This design was run with a modified .lib file in place of the original IHP SG13G2 PDK's. Gate delays, capacitances and power were changed (see the excerpt below), so these are not the results of the original IHP SG13G2. The PDK's .lef, .gds and wire RC files are unchanged.

--- config.mk ---
export PLATFORM = ihp-sg13g2
export DESIGN_NAME = pipeline_hazard_controller
export DESIGN_NICKNAME = d
export VERILOG_FILES = /design/src/rtl/pipeline_hazard_controller_pkg.sv /design/src/rtl/pipeline_hazard_controller_hazard_detect.sv /design/src/rtl/pipeline_hazard_controller.sv
export SDC_FILE = /design/constraint.sdc
export NUM_CORES = 1
export LEC_CHECK = 0
export ABC_AREA = 1
export BUFFER_PORTS_ARGS = -buffer_cell sg13g2_buf_2
export CORE_MARGIN = 25
export CORE_UTILIZATION = 50
export CTS_CLUSTER_SIZE = 8
export DETAILED_ROUTE_END_ITERATION = 6
export LIB_FILES = /design/modified/sg13g2_stdcell_typ_1p20V_25C.lib
export PLACE_DENSITY = 0.77
export SLEW_MARGIN = 20
export SYNTH_ARGS = -nofsm -noshare
export SYNTH_HDL_FRONTEND = slang
export SYNTH_SLANG_ARGS = --single-unit
--- constraint.sdc ---
create_clock -name clk -period 3.18 [get_ports clk]
set_input_delay 0.159 -clock clk [delete_from_list [all_inputs] [get_ports clk]]
set_output_delay 0.159 -clock clk [all_outputs]
set_load 0.05 [all_outputs]
--- src/rtl/pipeline_hazard_controller_pkg.sv ---
// Shared pipeline definitions: sequencer states, the pipeline-register control
// bundle and the bubble encodings loaded by a flush.
package pipeline_hazard_controller_pkg;

    typedef enum logic [1:0] {
        ST_RUN      = 2'd0,
        ST_MEM_WAIT = 2'd1,
        ST_ERROR    = 2'd2
    } hz_state_e;

    localparam int unsigned WAIT_CNT_W = 8;

    // Instruction word the pipeline registers load on a flush.
    localparam logic [31:0] BUBBLE_INSTR = 32'h0000_0000;

    typedef struct packed {
        logic pc_en;
        logic ifid_en;
        logic idex_en;
        logic exmem_en;
        logic memwb_en;
        logic ifid_flush;
        logic idex_flush;
        logic memwb_flush;
    } pipe_ctrl_t;

    // Fully frozen pipeline: nothing enabled, nothing flushed.
    localparam pipe_ctrl_t CTRL_FROZEN = '{1'b0, 1'b0, 1'b0, 1'b0, 1'b0, 1'b0, 1'b0, 1'b0};

    localparam pipe_ctrl_t CTRL_NORMAL = '{1'b1, 1'b1, 1'b1, 1'b1, 1'b1, 1'b0, 1'b0, 1'b0};

endpackage

--- src/rtl/pipeline_hazard_controller_hazard_detect.sv ---
// Load-use hazard comparator between the ID sources and the EX load destination.
module hazard_detect
    import pipeline_hazard_controller_pkg::*;
(
    input  logic [4:0] id_rs_i,
    input  logic [4:0] id_rt_i,
    input  logic       id_uses_rs_i,
    input  logic       id_uses_rt_i,
    input  logic       ex_is_load_i,
    input  logic       ex_writes_rf_i,
    input  logic [4:0] ex_wr_addr_i,
    output logic       luh_o
);

    logic rs_hit_s;
    logic rt_hit_s;
    logic ex_load_dest_s;

    // $0 is hard-wired, so a load targeting it never creates a dependency.
    always_comb begin
        ex_load_dest_s = ex_is_load_i & ex_writes_rf_i & (ex_wr_addr_i != 5'd0);
        rs_hit_s       = id_uses_rs_i & (id_rs_i == ex_wr_addr_i);
        rt_hit_s       = id_uses_rt_i & (id_rt_i == ex_wr_addr_i);
        luh_o          = ex_load_dest_s & (rs_hit_s | rt_hit_s);
    end

endmodule

--- src/rtl/pipeline_hazard_controller.sv ---
// Stall/flush sequencer for the 5-stage pipeline: load-use bubbles, branch squash,
// data-RAM wait states with a watchdog, and a saturating stall counter.
module pipeline_hazard_controller
    import pipeline_hazard_controller_pkg::*;
#(
    parameter int unsigned TIMEOUT_CYCLES = 16,
    parameter int unsigned STALL_CNT_W    = 16
) (
    input  logic                   clk,
    input  logic                   rst,
    input  logic                   cpu_en,
    input  logic [4:0]             id_rs,
    input  logic [4:0]             id_rt,
    input  logic                   id_usesRs,
    input  logic                   id_usesRt,
    input  logic                   id_branchTaken,
    input  logic                   ex_memOutOrAluOutWriteBackToRegFile,
    input  logic                   ex_ifWriteRegsFile,
    input  logic [4:0]             ex_registerWriteAddress,
    input  logic                   mem_memAccess,
    input  logic                   dram_ack,
    output logic                   pc_en,
    output logic                   ifid_en,
    output logic                   idex_en,
    output logic                   exmem_en,
    output logic                   memwb_en,
    output logic                   ifid_flush,
    output logic                   idex_flush,
    output logic                   memwb_flush,
    output logic                   dram_req,
    output logic                   mem_timeout,
    output logic [STALL_CNT_W-1:0] stall_cycles
);

    // Counter value seen in the last ack-less wait cycle before the watchdog fires.
    localparam logic [WAIT_CNT_W-1:0]  WAIT_LIMIT = WAIT_CNT_W'(TIMEOUT_CYCLES - 1);
    localparam logic [STALL_CNT_W-1:0] STALL_ONE  = {{(STALL_CNT_W-1){1'b0}}, 1'b1};

    hz_state_e              state_q, state_d;
    logic [WAIT_CNT_W-1:0]  wait_cnt_q, wait_cnt_d;
    logic [STALL_CNT_W-1:0] stall_q, stall_d;
    logic                   timeout_q, timeout_d;

    logic       luh_s;
    logic       mst_s;
    pipe_ctrl_t ctrl_s;

    hazard_detect u_hazard_detect (
        .id_rs_i        (id_rs),
        .id_rt_i        (id_rt),
        .id_uses_rs_i   (id_usesRs),
        .id_uses_rt_i   (id_usesRt),
        .ex_is_load_i   (ex_memOutOrAluOutWriteBackToRegFile),
        .ex_writes_rf_i (ex_ifWriteRegsFile),
        .ex_wr_addr_i   (ex_registerWriteAddress),
        .luh_o          (luh_s)
    );

    assign mst_s = mem_memAccess & ~dram_ack;

    // Output decode in priority order: frozen/error > memory stall > load-use > branch.
    always_comb begin
        ctrl_s = CTRL_NORMAL;
        if (rst || !cpu_en || (state_q == ST_ERROR)) begin
            ctrl_s = CTRL_FROZEN;
        end else if (mst_s) begin
            ctrl_s             = CTRL_FROZEN;
            ctrl_s.memwb_en    = 1'b1;
            ctrl_s.memwb_flush = 1'b1;
        end else if (luh_s) begin
            ctrl_s.pc_en      = 1'b0;
            ctrl_s.ifid_en    = 1'b0;
            ctrl_s.idex_flush = 1'b1;
        end else if (id_branchTaken) begin
            ctrl_s.ifid_flush = 1'b1;
        end else begin
            ctrl_s = CTRL_NORMAL;
        end
    end

    assign pc_en        = ctrl_s.pc_en;
    assign ifid_en      = ctrl_s.ifid_en;
    assign idex_en      = ctrl_s.idex_en;
    assign exmem_en     = ctrl_s.exmem_en;
    assign memwb_en     = ctrl_s.memwb_en;
    assign ifid_flush   = ctrl_s.ifid_flush;
    assign idex_flush   = ctrl_s.idex_flush;
    assign memwb_flush  = ctrl_s.memwb_flush;
    assign dram_req     = mem_memAccess & cpu_en & ~rst & (state_q != ST_ERROR);
    assign mem_timeout  = timeout_q;
    assign stall_cycles = stall_q;

    // Next-state logic; everything holds while cpu_en is low.
    always_comb begin
        state_d    = state_q;
        wait_cnt_d = wait_cnt_q;
        stall_d    = stall_q;
        timeout_d  = timeout_q;
        if (cpu_en) begin
            if (!ctrl_s.pc_en && (stall_q != {STALL_CNT_W{1'b1}})) begin
                stall_d = stall_q + STALL_ONE;
            end else begin
                stall_d = stall_q;
            end
            case (state_q)
                ST_RUN: begin
                    if (mst_s) begin
                        state_d    = ST_MEM_WAIT;
                        wait_cnt_d = '0;
                    end else begin
                        state_d = ST_RUN;
                    end
                end
                ST_MEM_WAIT: begin
                    // An ack in the limit cycle still wins over the watchdog.
                    if (dram_ack) begin
                        state_d = ST_RUN;
                    end else if (wait_cnt_q == WAIT_LIMIT) begin
                        state_d    = ST_ERROR;
                        timeout_d  = 1'b1;
                        wait_cnt_d = wait_cnt_q + 8'd1;
                    end else begin
                        wait_cnt_d = wait_cnt_q + 8'd1;
                    end
                end
                ST_ERROR: begin
                    state_d = ST_ERROR;
                end
                default: begin
                    state_d = ST_RUN;
                end
            endcase
        end else begin
            state_d = state_q;
        end
    end

    // State and counter registers with synchronous reset.
    always_ff @(posedge clk) begin
        if (rst) begin
            state_q    <= ST_RUN;
            wait_cnt_q <= '0;
            stall_q    <= '0;
            timeout_q  <= 1'b0;
        end else begin
            state_q    <= state_d;
            wait_cnt_q <= wait_cnt_d;
            stall_q    <= stall_d;
            timeout_q  <= timeout_d;
        end
    end

endmodule

--- ihp-sg13g2_excerpts/config.mk ---
# Some lines of ihp-sg13g2/config.mk
# The design's config.mk overrides what is set with ?=.
export DONT_USE_CELLS += \
sg13g2_lgcp_1 \
sg13g2_sighold \
sg13g2_slgcp_1 \
sg13g2_dfrbp_2
export CORE_MARGIN ?= 17.5
export PLACE_DENSITY ?= 0.65
export MIN_ROUTING_LAYER    ?= Metal2
export MAX_ROUTING_LAYER    ?= Metal5
--- ihp-sg13g2_excerpts/tech.lef ---
# Some lines of ihp-sg13g2/lef/sg13g2_tech.lef
LAYER Metal1
  TYPE ROUTING ;
  DIRECTION HORIZONTAL ;
  PITCH 0.42 ;
  WIDTH 0.16 ;
END Metal1
LAYER Metal2
  TYPE ROUTING ;
  DIRECTION VERTICAL ;
  PITCH 0.48 ;
  WIDTH 0.20 ;
END Metal2
LAYER Metal3
  TYPE ROUTING ;
  DIRECTION HORIZONTAL ;
  PITCH 0.42 ;
  WIDTH 0.20 ;
END Metal3
LAYER Metal4
  TYPE ROUTING ;
  DIRECTION VERTICAL ;
  PITCH 0.48 ;
  WIDTH 0.20 ;
END Metal4
LAYER Metal5
  TYPE ROUTING ;
  DIRECTION HORIZONTAL ;
  PITCH 0.42 ;
  WIDTH 0.20 ;
END Metal5
# Some lines of ihp-sg13g2/lef/sg13g2_stdcell.lef
SITE CoreSite
  CLASS CORE ;
  SIZE 0.48 BY 3.78 ;
END CoreSite
--- ihp-sg13g2_excerpts/setRC.tcl ---
# Some lines of ihp-sg13g2/setRC.tcl
# Resistance in kohm and capacitance in pF, per um of wire. Final timing uses extracted values instead.
set_layer_rc -layer Metal2 -resistance 2.53519E-03 -capacitance 1.69121E-04
set_layer_rc -layer Metal3 -resistance 1.54329E-03 -capacitance 1.82832E-04
set_layer_rc -layer Metal4 -resistance 6.31424E-04 -capacitance 1.66454E-04
set_layer_rc -layer Metal5 -resistance 6.84051E-04 -capacitance 8.57431E-05
set_wire_rc -signal -resistance 2.07259E-03 -capacitance 1.73072E-04
set_wire_rc -clock -resistance 2.48603E-03 -capacitance 1.44812E-04
--- ihp-sg13g2_excerpts/modified/cells.lib ---
/* modified .lib (not the original values) */
/* Excerpt of the modified library that the flow read. It holds, for a selection of cell families,
   the type with the most total area after synthesis (run 1). It also covers part of the worst setup
   path after layout (run 1). Some of that path's arcs have their delay table, with only the index
   points near the path's slews and loads. The other tables are samples, cut to their first index
   points. Everything else is left out. */
/* /design/modified/sg13g2_stdcell_typ_1p20V_25C.lib (modified) */
library (sg13g2_stdcell_typ_1p20V_25C) {
  delay_model : table_lookup;
  capacitive_load_unit (1,pf);
  leakage_power_unit : "1pW";
  time_unit : "1ns";
  voltage_unit : "1V";
  input_threshold_pct_fall : 50;
  input_threshold_pct_rise : 50;
  nom_voltage : 1.2;
  output_threshold_pct_fall : 50;
  output_threshold_pct_rise : 50;
  slew_lower_threshold_pct_fall : 20;
  slew_lower_threshold_pct_rise : 20;
  slew_upper_threshold_pct_fall : 80;
  slew_upper_threshold_pct_rise : 80;
  power_lut_template (POWER_7x7ds1) {
    variable_1 : input_transition_time;
    variable_2 : total_output_net_capacitance;
  }
  lu_table_template (TIMING_DELAY_7x7ds1) {
    variable_1 : input_net_transition;
    variable_2 : total_output_net_capacitance;
  }
  power_lut_template (passive_POWER_7x1ds1) {
    variable_1 : input_transition_time;
  }
  cell (sg13g2_a21oi_1) {
    area : 9.072;
    cell_leakage_power : 129.359;
    pin (Y) {
      direction : "output";
      function : "!((A1*A2)+B1)";
      timing () {
        related_pin : "A1";
        timing_sense : negative_unate;
        timing_type : combinational;
        cell_rise (TIMING_DELAY_7x7ds1) {
          index_1 ("0.0186, 0.0966, 0.174");
          index_2 ("0.001, 0.0234");
          values ( \
            "0.0511321, 0.194786", \
            "0.0791861, 0.230167", \
            "0.0945429, 0.259913" \
          );
        }
      }
    }
    pin (A1) {
      direction : "input";
      capacitance : 0.0022303;
    }
    pin (A2) {
      direction : "input";
      capacitance : 0.00225662;
    }
    pin (B1) {
      direction : "input";
      capacitance : 0.00212993;
    }
  }
  cell (sg13g2_and3_1) {
    area : 12.7008;
    pin (X) {
      direction : "output";
      function : "(A*B*C)";
      timing () {
        related_pin : "A";
        timing_sense : positive_unate;
        timing_type : combinational;
        cell_rise (TIMING_DELAY_7x7ds1) {
          index_1 ("0.0186, 0.0966");
          index_2 ("0.001, 0.0234");
          values ( \
            "0.0683243, 0.125786", \
            "0.092492, 0.150342" \
          );
        }
      }
    }
    pin (A) {
      direction : "input";
      capacitance : 0.00225679;
    }
    pin (B) {
      direction : "input";
      capacitance : 0.00223782;
    }
    pin (C) {
      direction : "input";
      capacitance : 0.00224501;
    }
  }
  cell (sg13g2_and3_2) {
    area : 12.7008;
    cell_leakage_power : 316.157;
    pin (X) {
      direction : "output";
      function : "(A*B*C)";
    }
    pin (A) {
      direction : "input";
      capacitance : 0.00227347;
    }
    pin (B) {
      direction : "input";
      capacitance : 0.00224632;
    }
    pin (C) {
      direction : "input";
      capacitance : 0.00224978;
    }
  }
  cell (sg13g2_buf_1) {
    area : 7.2576;
    cell_leakage_power : 152.237;
    pin (X) {
      direction : "output";
      function : "A";
      timing () {
        related_pin : "A";
        timing_sense : positive_unate;
        timing_type : combinational;
        cell_rise (TIMING_DELAY_7x7ds1) {
          index_1 ("0.0186, 0.0966, 0.174");
          index_2 ("0.001, 0.0234, 0.039");
          values ( \
            "0.0616291, 0.142991, 0.197025", \
            "0.102888, 0.185043, 0.239165", \
            "0.128697, 0.211766, 0.265785" \
          );
        }
      }
    }
    pin (A) {
      direction : "input";
      capacitance : 0.00174281;
    }
  }
  cell (sg13g2_dfrbpq_1) {
    area : 48.9888;
    cell_leakage_power : 525.831;
    pin (Q) {
      direction : "output";
      function : "IQ";
      timing () {
        related_pin : "CLK";
        timing_sense : non_unate;
        timing_type : rising_edge;
        cell_rise (TIMING_DELAY_7x7ds1) {
          index_1 ("0.0186, 0.0966, 0.174");
          index_2 ("0.001, 0.0234");
          values ( \
            "0.142244, 0.201616", \
            "0.176434, 0.236329", \
            "0.199792, 0.259578" \
          );
        }
      }
    }
    pin (CLK) {
      direction : "input";
      capacitance : 0.00216035;
      internal_power () {
        rise_power (passive_POWER_7x1ds1) {
          index_1 ("0.0186, 0.0966");
          values ( \
            "0.0143608, 0.0138587" \
          );
        }
      }
    }
    pin (D) {
      direction : "input";
      capacitance : 0.0011073;
    }
    pin (RESET_B) {
      direction : "input";
      capacitance : 0.00396759;
    }
    ff (IQ,IQN) {
      clear : "RESET_B'";
      clocked_on : "CLK";
      next_state : "D";
    }
  }
  cell (sg13g2_inv_1) {
    area : 5.4432;
    cell_leakage_power : 86.9444;
    pin (Y) {
      direction : "output";
      function : "!(A)";
      timing () {
        related_pin : "A";
        timing_sense : negative_unate;
        timing_type : combinational;
        cell_rise (TIMING_DELAY_7x7ds1) {
          index_1 ("0.0186, 0.0966");
          index_2 ("0.001, 0.0234, 0.039");
          values ( \
            "0.0178913, 0.0738603, 0.111479", \
            "0.0346551, 0.11082, 0.149938" \
          );
        }
      }
      internal_power () {
        related_pin : "A";
        rise_power (POWER_7x7ds1) {
          index_1 ("0.0186, 0.0966");
          index_2 ("0.001, 0.0234, 0.039");
          values ( \
            "0.00176131, 0.00226493, 0.00225801", \
            "0.00176079, 0.00198459, 0.00207351" \
          );
        }
      }
    }
    pin (A) {
      direction : "input";
      capacitance : 0.0025807;
    }
  }
  cell (sg13g2_nand2_1) {
    area : 7.2576;
    cell_leakage_power : 79.6207;
    pin (Y) {
      direction : "output";
      function : "!(A*B)";
      timing () {
        related_pin : "A";
        timing_sense : negative_unate;
        timing_type : combinational;
        cell_rise (TIMING_DELAY_7x7ds1) {
          index_1 ("0.0186, 0.0966, 0.174");
          index_2 ("0.001, 0.0234, 0.039");
          values ( \
            "0.0318052, 0.121604, 0.182134", \
            "0.0611878, 0.181318, 0.244007", \
            "0.075851, 0.228631, 0.298808" \
          );
        }
      }
    }
    pin (A) {
      direction : "input";
      capacitance : 0.0026262;
    }
    pin (B) {
      direction : "input";
      capacitance : 0.00271009;
    }
  }
  cell (sg13g2_nor2_1) {
    area : 7.2576;
    cell_leakage_power : 87.8989;
    pin (Y) {
      direction : "output";
      function : "!(A+B)";
      timing () {
        related_pin : "B";
        timing_sense : negative_unate;
        timing_type : combinational;
        cell_fall (TIMING_DELAY_7x7ds1) {
          index_1 ("0.174, 0.3294");
          index_2 ("0.001, 0.0234");
          values ( \
            "0.0501801, 0.141824", \
            "0.0633597, 0.189114" \
          );
        }
      }
      internal_power () {
        related_pin : "B";
        rise_power (POWER_7x7ds1) {
          index_1 ("0.0186, 0.0966");
          index_2 ("0.001, 0.0234");
          values ( \
            "0.00324202, 0.0038484", \
            "0.00312094, 0.00348078" \
          );
        }
      }
    }
    pin (A) {
      direction : "input";
      capacitance : 0.0031319;
    }
    pin (B) {
      direction : "input";
      capacitance : 0.00300663;
    }
  }
  cell (sg13g2_tiehi) {
    area : 7.2576;
    cell_leakage_power : 45.8722;
    pin (L_HI) {
      direction : "output";
      function : "1";
    }
  }
  cell (sg13g2_xnor2_1) {
    area : 14.5152;
    cell_leakage_power : 159.709;
    pin (Y) {
      direction : "output";
      function : "!(A^B)";
      timing () {
        related_pin : "A";
        timing_sense : non_unate;
        timing_type : combinational;
        cell_rise (TIMING_DELAY_7x7ds1) {
          index_1 ("0.0186, 0.0966");
          index_2 ("0.001, 0.0234, 0.039");
          values ( \
            "0.0467806, 0.160317, 0.237658", \
            "0.0704665, 0.187981, 0.265636" \
          );
        }
      }
    }
    pin (A) {
      direction : "input";
      capacitance : 0.00432878;
    }
    pin (B) {
      direction : "input";
      capacitance : 0.003918;
    }
  }
}
Results with the modified .lib:
---- Word level (Yosys, flattened, before mapping) ----
Index checks and enable logic that the tools add are counted.
storage, ports and cells
  register bits after elaboration ......... 27
  bits of input ports ..................... 25
  output and inout bits ................... 26
  word-level logic and storage cells ...... 53
cells by class
  $add $sub $neg .......................... 2
  eq/ne operators ......................... 10
  mux-type cells .......................... 13
  bitwise logic cells ..................... 12
  reductions and logical operators ........ 12
operators by type and width
  kind                     number
  $mux W8                  4
  $add A16 B1 Y16 const B  1
  $ne A16 B16 Y1 const B   1
  $pmux W8 S2              1
  $eq A5 B5 Y1             2
  $and A1 B1 Y1            9
  $add A8 B1 Y8 const B    1
  $eq A8 B4 Y1 const B     1
  $reduce_and A4 Y1        2
  $mux W2                  3
  $ne A2 B2 Y1 const B     3
  $pmux W2 S3              1
  $reduce_bool A5 Y1       1
  $mux W1                  4
  $reduce_and A2 Y1        2
  $ne A3 B3 Y1 const B     1
  $eq A2 B1 Y1 const B     1
  $eq A2 B2 Y1 const B     1
  $logic_not A1 Y1         2
  $logic_not A2 Y1         1
  $logic_or A1 B1 Y1       2
  $not A1 Y1               2
  $reduce_bool A2 Y1       1
  $logic_and A1 B1 Y1      1
  $or A1 B1 Y1             1

---- Longest topological paths before layout ----
Gate-level depths: netlist (run 1).
  word-level depth ........................ 10
  gate-level depth with buffers ........... 13
  mapped depth without buffers ............ 13

---- By module ----
A second synthesis (run 1) with hierarchy kept.
unflattened totals
  cell total of the unflattened synthesis .. 227
  area, all modules ....................... 3175.2 um^2
by module, submodules not included
  module                      times used  cells each  area an instance (um^2)  sequential area each (um^2)
  pipeline_hazard_controller  1           190         2832.3                   1322.7
  hazard_detect               1           37          342.9                    0.0

---- Least setup slack after synthesis (run 1) ----
No wires, ideal clock.
  path type ............................... input-to-reg
  start point ............................. in cpu_en
  end point ............................... reg stall_q[0] (netlist: stall_cycles[0])
  library setup time ...................... 0.113 ns
  arrival ................................. 2.047 ns
  required time ........................... 3.067 ns
  path slack .............................. 1.020 ns
  stages on the path ...................... 12
  path buffers ............................ 0
  cell sequence ........................... inv_1 > nor3_1 > inv_1 > nor2_1 > inv_1 > a21oi_2 > nor2_2 > inv_2 > nor2_2 > nor2_2 > xor2_1 > nor2_1
on the way
  word-level cells in the longest chain between the ends .. 7
ends and longest elaborated chain
  item                             line                               text
  from (decl)                      pipeline_hazard_controller.sv:11   input logic cpu_en,
  $logic_not A1 Y1                 pipeline_hazard_controller.sv:64   if (rst || !cpu_en || (state_q == ST_ERROR)) begin
  $logic_or A1 B1 Y1 (2 in a row)  pipeline_hazard_controller.sv:64
  $mux W8                          pipeline_hazard_controller.sv:64
  $logic_not A1 Y1                 pipeline_hazard_controller.sv:100  if (!ctrl_s.pc_en && (stall_q != {STALL_CNT_W{1'b1}})) begin
  $logic_and A1 B1 Y1              pipeline_hazard_controller.sv:100
  $reduce_and A2 Y1 (no line) *    n/a
  to (signal assigned)             pipeline_hazard_controller.sv:148  stall_q <= stall_d;
  to (decl)                        pipeline_hazard_controller.sv:41   logic [STALL_CNT_W-1:0] stall_q, stall_d;
Mark *: on every way between the ends. The rest lies on a longest branch, timed or not.
A chain may end at the register's enable or synchronous reset.

---- Final worst setup path (run 1) ----
  start point ............................. reg stall_q[0] (netlist: stall_cycles[0])
  end point ............................... reg stall_q[3] (netlist: stall_cycles[3])
on the way
  word-level cells in the longest chain between the ends .. 3
  elaborated cells on any way between the ends .. 4
  classes of those cells .................. add/sub: 1; eq/ne: 1; reduce/logical: 2
ends and longest elaborated chain
  item
  branches (longest 3 deep; another with $add A16 B1 Y16)
Several ways; the timed one is not identified.

---- The excerpt's cells in the synthesized netlist (run 1) ----
cells by type
  library cell      number  area (um^2)
  dfrbpq_1          27      1322.7
  nor2_1            51      370.1
  inv_1             34      185.1
  xnor2_1           7       101.6
  a21oi_1           11      99.8
  and3_2            5       63.5
  and3_1            3       38.1
  buf_1             4       29.0
  nand2_1           4       29.0
  tiehi             1       7.3
  other types (19)  78      836.4
  total             225     3082.6

---- Worst setup path after layout (run 1), arc by arc ----
With extracted wires. A load is pins plus wire; the timer also models wire resistance, so a delay can differ from the table's value at that load.
start of the path
  path type ............................... reg-to-reg
  clock arrival at the launching flip-flop .. 0.2400 ns
arc by arc
  library cell  timing arc  edge in and out  input wire delay (ns)  input transition (ns)  fanout  load (pF)  cell delay (ns)  arrival at the output (ns)
  dfrbpq_1      CLK to Q    rise to rise     0.0000                 0.0561                 5       0.0226     0.2160           0.4561
  and3_2        A to X      rise to rise     0.0002                 0.0897                 4       0.0181     0.1343           0.5906
  and3_2        A to X      rise to rise     0.0002                 0.0467                 4       0.0171     0.1182           0.7091
  and3_2        A to X      rise to rise     0.0002                 0.0449                 4       0.0198     0.1216           0.8308
  and3_2        A to X      rise to rise     0.0003                 0.0489                 4       0.0182     0.1207           0.9519
  and3_1        A to X      rise to rise     0.0002                 0.0466                 3       0.0128     0.1074           1.0595
  and3_1        A to X      rise to rise     0.0001                 0.0520                 3       0.0109     0.1042           1.1638
  and3_2        A to X      rise to rise     0.0001                 0.0463                 3       0.0139     0.1135           1.2774
  nor2b_2       A to Y      rise to fall     0.0002                 0.0404                 6       0.0275     0.0571           1.3346
  nor2_2        B to Y      fall to rise     0.0003                 0.0540                 3       0.0101     0.0650           1.3999
  buf_1         A to X      rise to rise     0.0000                 0.0577                 8       0.0390     0.2176           1.6176
  nor2_1        B to Y      rise to fall     0.0007                 0.2034                 1       0.0035     0.0635           1.6817
  nor3_1        C to Y      fall to rise     0.0000                 0.0451                 1       0.0039     0.0826           1.7643
at the end point
  arrival ................................. 1.7644 ns
  required time ........................... 3.3038 ns
  path slack .............................. 1.5394 ns

Results with the modified .lib:
==> results of run 1 <==
-- layout make-up --
| cell class | instances | area [sq um] |
|---|---|---|
| repair buffers | 56 | 497 |
| flip-flops and latches | 27 | 1320 |
| clock buffers | 6 | 81.6 |
| fillers | 324 | 2100 |
| inverters | 37 | 207 |
| multi-input cells | 154 | 1480 |
| tie cells | 27 | 196 |
-- kinds of logic (layout without fill, tap and decap cells) --
| kind of cell | after synthesis | after routing | share of synthesized area |
|---|---|---|---|
| AO/OA/AOI/OAI | 17 | 17 | 0.0588 |
| XOR/XNOR | 14 | 14 | 0.0659 |
| buffers and inverters | 43 | 99 | 0.0889 |
| flip-flops | 27 | 27 | 0.429 |
| other | 1 | 27 | 0.00235 |
| AND/OR/NAND/NOR | 123 | 123 | 0.355 |
-- synthesized netlist by cell type (all sizes together), types with 4 or more instances --
| master | number | share of area |
|---|---|---|
| a21oi | 12 | 0.037 |
| and2 | 4 | 0.012 |
| and3 | 8 | 0.033 |
| buf | 6 | 0.022 |
| dfrbpq | 27 | 0.43 |
| inv | 37 | 0.067 |
| nand2 | 4 | 0.0094 |
| nor2 | 54 | 0.13 |
| nor2b | 6 | 0.019 |
| nor3 | 38 | 0.11 |
| nor4 | 4 | 0.018 |
| xnor2 | 7 | 0.033 |
| xor2 | 7 | 0.033 |
-- state kept, by name (all words and copies together) (netlist names) --
register,count
state_q,2
stall_cycles,16
mem_timeout,1
wait_cnt_q,8
-- through the flow --
step / instance area, sq um / setup slack [ns] / total power [uW]
floorplan: 3270 / 1.02 / 713
global placement: 3700 / 1.57 / 747
detailed placement: 3700 / 1.50 / 749
CTS: 3780 / 1.51 / 881
global route: 3780 / 1.36 / 904
finish: 3780 / 1.54 / 875
-- power groups by stage --
stage          logic [uW]  registers [uW]  clock network (uW)
6_report              115             624                 136
3_3_place_gp          113             633                   0
5_1_grt               126             624                 154
3_5_place_dp          115             633                   0
4_1_cts               115             624                 142
2_1_floorplan        62.0             651                   0
-- worst register-to-register path: cells and delay by family (launching register included) --
family / cells / stage delay [ns]
DFF: 1 / 0.22
and+or+nand+nor: 11 / 1.08
buffers and inverters: 1 / 0.22
-- layer usage --
metal   up-vias  global-route usage  routed length [um]
Metal5        -                   0                   0
Metal4        0                   0                  75
Metal3       23              0.0771                2360
Metal2      655               0.143                3570
Metal1      885                   -                   -
-- worst min path at each step --
stage,to,slack [ns],cells past startpoint
5_1_grt,stall_cycles[15],0.07,2
2_1_floorplan,wait_cnt_q[4],0.24,2
3_5_place_dp,wait_cnt_q[4],0.26,2
3_3_place_gp,wait_cnt_q[4],0.26,2
4_1_cts,stall_cycles[15],0.08,2
6_report,stall_cycles[15],0.09,2
==> flow_summary.yaml, run 1 <==
clock_tree:
  clk_pin_slew_ns: 0.06
  cts_sinks: 27
  cts_buffers: 5
  cts_resized: 0
  ctsHoldBuffers: 0
  cts_tree: "built"
  clk_path_buf_depth: 2
  post_cts.repair.setup_buffers: 0
  cts-htree-levels: 2
  clockRootBuffer: "buf_4"
  clock_latency_ns: 0.24
yosys:
  synth.yosys.warnings: 1
  ys_seq_elements: 27
  synthFlopType: "dfrbpq_1"
  syn_avg_cell_area_sq_um: 13.7
  ys_seq_area_frac: 0.429
  yosysUniqueCellTypes: 29
  synth_area_sq_mm: 0.00308
  synthCells: 225
grt:
  grt_overflow: 0
  grt_usage: 0.0531
  antenna_found_initial: 0
  grt_max_degree: 9
  grt_pass1_wl_mm: 9.81
  grt_pass1_vias: 1628
worst_setup_path:
  r2r_cells: 12
  cp-endpoint: "stall_cycles[3]"
  cp.depth: 12
  critPathCaptureType: "flip-flop"
  cp_top_family: "simple AND/OR/NAND/NOR gates"
  r2r_end: "stall_cycles[3]"
  reg2reg_setup_slack_ns: 1.54
  cp-start-kind: "flip-flop"
  r2r_start: "stall_cycles[0]"
  slowest_delay_ns: 0.22
  worstPathRequired_ns: 3.30
  cp_num_buf_inv: 1
  crit_arrival_ns: 1.76
  path_class: "flip-flop to flip-flop"
  crit_fanout: 8
  cp_cell_sequence: "and3_2 -> and3_2 -> and3_2 -> and3_2 -> and3_1 -> and3_1 -> and3_2 -> nor2b_2 -> nor2_2 -> buf_1 -> nor2_1 -> nor3_1"
  cp-startpoint: "stall_cycles[0]"
  critical_path.slowest_cell: "dfrbpq_1"
  cpMostUsedCell: "and3_2"
finish:
  final_core_util: 0.644
  area_growth_pct: 22.7
  layout_common_cells: "nor2_1, buf_2, nor3_1, inv_1"
  drive_gt1_frac: 0.231
  num-nets-final: 333
  instances_no_fill: 307
  antenna_cells: 0
sta:
  slew_headroom: 0.907
  finalCritPeriodShare: 0.516
  setup_viol: 0
  rsz0062_at_grt: "false"
  tns_ns: 0
  skew_ns: 0.00687
  layout_min_cycle_time_ns: 1.64
  hold_viol_final: 0
  drv_fanout: 0
  tightest_slew_ns: 0.232
  slew_viol_final: 0
  fmax_ghz: 0.610
  fin_worst_hold_slack_ns: 0.0890
floorplanning:
  core_area_sq_mm: 0.00588
  die_width_um: 129
  die_h_um: 129
  placementRows: 20
  tap_cells: 0
  ioPinCount: 51
  initial_core_util: 0.524
  dieArea_sq_mm: 0.0165
power_and_ir_drop:
  p_sw_uw: 137
  leakagePower_uw: 0.130
  clkPwrFrac: 0.156
  intPower_uw: 738
  combPwrFrac: 0.131
  ir_worst_vdd_mv: 2.22
  p_per_area_mw_per_mm2: 231
  seqPwrFrac: 0.713
  switching_share: 0.156
min_path:
  hp-class: "input pin to flip-flop"
  worstHoldStart: "rst"
routing:
  avgViaCountPerCell: 5.09
  drt-initial-drc-count: 75
  wl_mm: 6.01
  avgRoutedWirePerCell_um: 19.6
  antenna_left: 0
  vias: 1563
  dr.pass1.iters: 4
  drc: 0
placed_design:
  gp_congestion: 0.546
  place_inst: 301
  portBuffers: 50
  dp_hpwl_mm: 5.02
outcome:
  outcome: "complete, no violations"
flow_run:
  cap_violations: 0
Power figures use the tool's default switching activity.
==> inputs of run 2 (changes only) <==
--- a/config.mk
+++ b/config.mk
@@ -8,7 +8,7 @@
 export ABC_AREA = 1
 export BUFFER_PORTS_ARGS = -buffer_cell sg13g2_buf_2
 export CORE_MARGIN = 25
-export CORE_UTILIZATION = 50
+export CORE_UTILIZATION = 48
 export CTS_CLUSTER_SIZE = 8
 export DETAILED_ROUTE_END_ITERATION = 6
 export LIB_FILES = /design/modified/sg13g2_stdcell_typ_1p20V_25C.lib
==> constraint.sdc (replaced) <==
create_clock -name clk -period 1.5 [get_ports clk]
set_input_delay 0.075 -clock clk [delete_from_list [all_inputs] [get_ports clk]]
set_output_delay 0.075 -clock clk [all_outputs]
set_load 0.05 [all_outputs]
Results with the modified .lib:
==> flow_summary.yaml, run 2 (same netlist as run 1, synthesis figures left out) <==
floorplanning:
  core_area_sq_mm: 0.00602
  initial_core_util: 0.512
  dieArea_sq_mm: 0.0169
  die_h_um: 130
  tap_cells: 0
  die_width_um: 130
  placementRows: 20
  ioPinCount: 51
worst_setup_path:
  crit_fanout: 5
  r2r_end: "stall_cycles[13]"
  r2r_start: "stall_cycles[1]"
  cp-startpoint: "stall_cycles[1]"
  worstPathRequired_ns: 1.63
  slowest_delay_ns: 0.17
  critPathCaptureType: "flip-flop"
  cp.depth: 12
  crit_arrival_ns: 1.58
  reg2reg_setup_slack_ns: 0.06
  path_class: "flip-flop to flip-flop"
  cpMostUsedCell: "and3_2"
  cp_top_family: "simple AND/OR/NAND/NOR gates"
  critical_path.slowest_cell: "dfrbpq_1"
  cp-endpoint: "stall_cycles[13]"
  r2r_cells: 12
  cp_num_buf_inv: 2
  cp-start-kind: "flip-flop"
  cp_cell_sequence: "and3_2 -> and3_2 -> and3_2 -> and3_2 -> and3_1 -> and3_1 -> buf_1 -> buf_1 -> and4_1 -> nor2_1 -> nor2_1 -> nor2b_1"
grt:
  grt_pass1_vias: 1589
  top_usage_layer: "Metal2"
  grt_usage: 0.0484
  grt_max_degree: 9
  grt_pass1_wl_mm: 9.54
  grt_overflow: 0
  gr-usage-metal3: 0.0731
  antenna_found_initial: 0
  metal4_usage: 0
  grt_util_metal2: 0.126
sta:
  tightest_slew_ns: 0.217
  fmax_ghz: 0.692
  slew_headroom: 0.913
  layout_min_cycle_time_ns: 1.44
  skew_ns: 0.00455
  finalCritPeriodShare: 0.963
  slew_viol_final: 0
  fin_worst_hold_slack_ns: 0.0418
  hold_viol_final: 0
  drv_fanout: 0
  setup_viol: 0
power_and_ir_drop:
  clkPwrFrac: 0.161
  combPwrFrac: 0.149
  intPower_uw: 1610
  leakagePower_uw: 0.130
  seqPwrFrac: 0.690
  p_sw_uw: 304
  switching_share: 0.159
  p_per_area_mw_per_mm2: 469
  ir_worst_vdd_mv: 2.91
routing:
  vias: 1631
  antenna_left: 0
  metal4_length_um: 77
  wl_mm: 6.18
  drt-initial-drc-count: 51
  wirelength_metal2_mm: 3.57
  avgViaCountPerCell: 4.96
  wl_metal3_mm: 2.53
  drc: 0
  avgRoutedWirePerCell_um: 18.8
  dr.pass1.iters: 4
finish:
  regArea_sq_mm: 0.00133
  final_common_cell: "buf_2"
  multi_input_area_sq_mm: 0.00157
  antenna_cells: 0
  layout_common_cells: "buf_2, nor2_1, inv_1, tiehi, nor3_1"
  drive_gt1_frac: 0.286
  design_area_sq_mm: 0.00408
  nFillCells: 316
  num-nets-final: 353
  largest_reg_flops: 16
  area_growth_pct: 32.3
clock_tree:
  clockRootBuffer: "buf_4"
  cts_sinks: 27
  clock_latency_ns: 0.24
  cts_tree: "built"
  clk_path_buf_depth: 2
  cts-htree-levels: 2
  cts_buffers: 5
  clk_pin_slew_ns: 0.06
placed_design:
  dpl_cell_area_sq_mm: 0.00386
  gp_congestion: 0.557
  dp_hpwl_mm: 5.02
  portBuffers: 50
min_path:
  min_path_cells: 2
  worstHoldStart: "rst"
  hp-class: "input pin to flip-flop"
outcome:
  outcome: "complete, no violations"
flow_run:
  cap_violations: 0
-- run 2: cell count changes in the layout (fill, tap and decap cells not counted), moves of 3 or more --
cell	change
buf_2	+3
nor2_1	-3
nor3_1	-11
buf_1	+17
nor2_2	+3
nor3_2	+11
-- run 2: per-stage QoR --
stage	TNS, ns	utilization	setup slack (ns)	std cells	power, uW
CTS	0	0.657	0.00827	318	1910
finish	0	0.677	0.0556	329	1910
global route	-0.0758	0.677	-0.0408	329	1970
global placement	-0.0244	0.641	-0.0195	310	1610
floorplan	-2.43	-	-0.211	251	1530
detailed placement	-0.00833	0.641	-0.00833	310	1610
-- run 2: timing repair --
item	CTS	global route
hold endpoints to repair	0	0
hold buffers	0	0
setup buffers	0	11
endpoints found under the setup margin	0	10
resized for setup	0	6
-- run 2: worst min path at each step --
stage,end,slack [ns]
finish,state_q[0],0.04
global route,state_q[0],0.03
CTS,state_q[0],0.03
detailed placement,wait_cnt_q[4],0.26
global placement,mem_timeout,0.25
floorplan,memwb_en,0.22
-- run 2: area by class of cell --
class	instances	share of cell area
Clock buffer	8	0.0236
Sequential cell	27	0.325
Tie cell	27	0.0480
Multi-Input combinational cell	154	0.385
Inverter	37	0.0516
Timing Repair Buffer	76	0.167
-- run 2: power by group through the flow --
| stage | registers, uW | logic [uW] | clock network (uW) |
|---|---|---|---|
| floorplan | 1380 | 145 | 0 |
| CTS | 1320 | 273 | 320 |
| global placement | 1340 | 271 | 0 |
| detailed placement | 1340 | 272 | 0 |
| finish | 1320 | 285 | 307 |
| global route | 1320 | 309 | 344 |
-- run 2: metal layers --
layer / vias to the layer above / share of wire
Metal1: 932 / -
Metal2: 684 / 0.58
Metal3: 15 / 0.41
Metal4: 0 / 0.012
Metal5: - / 0
-- run 2: worst reg2reg max path: cells and delay by family, from the launching register on --
family | cells | stage delay, ns
buf+inv | 2 | 0.18
simple gates | 10 | 0.97
flops | 1 | 0.17
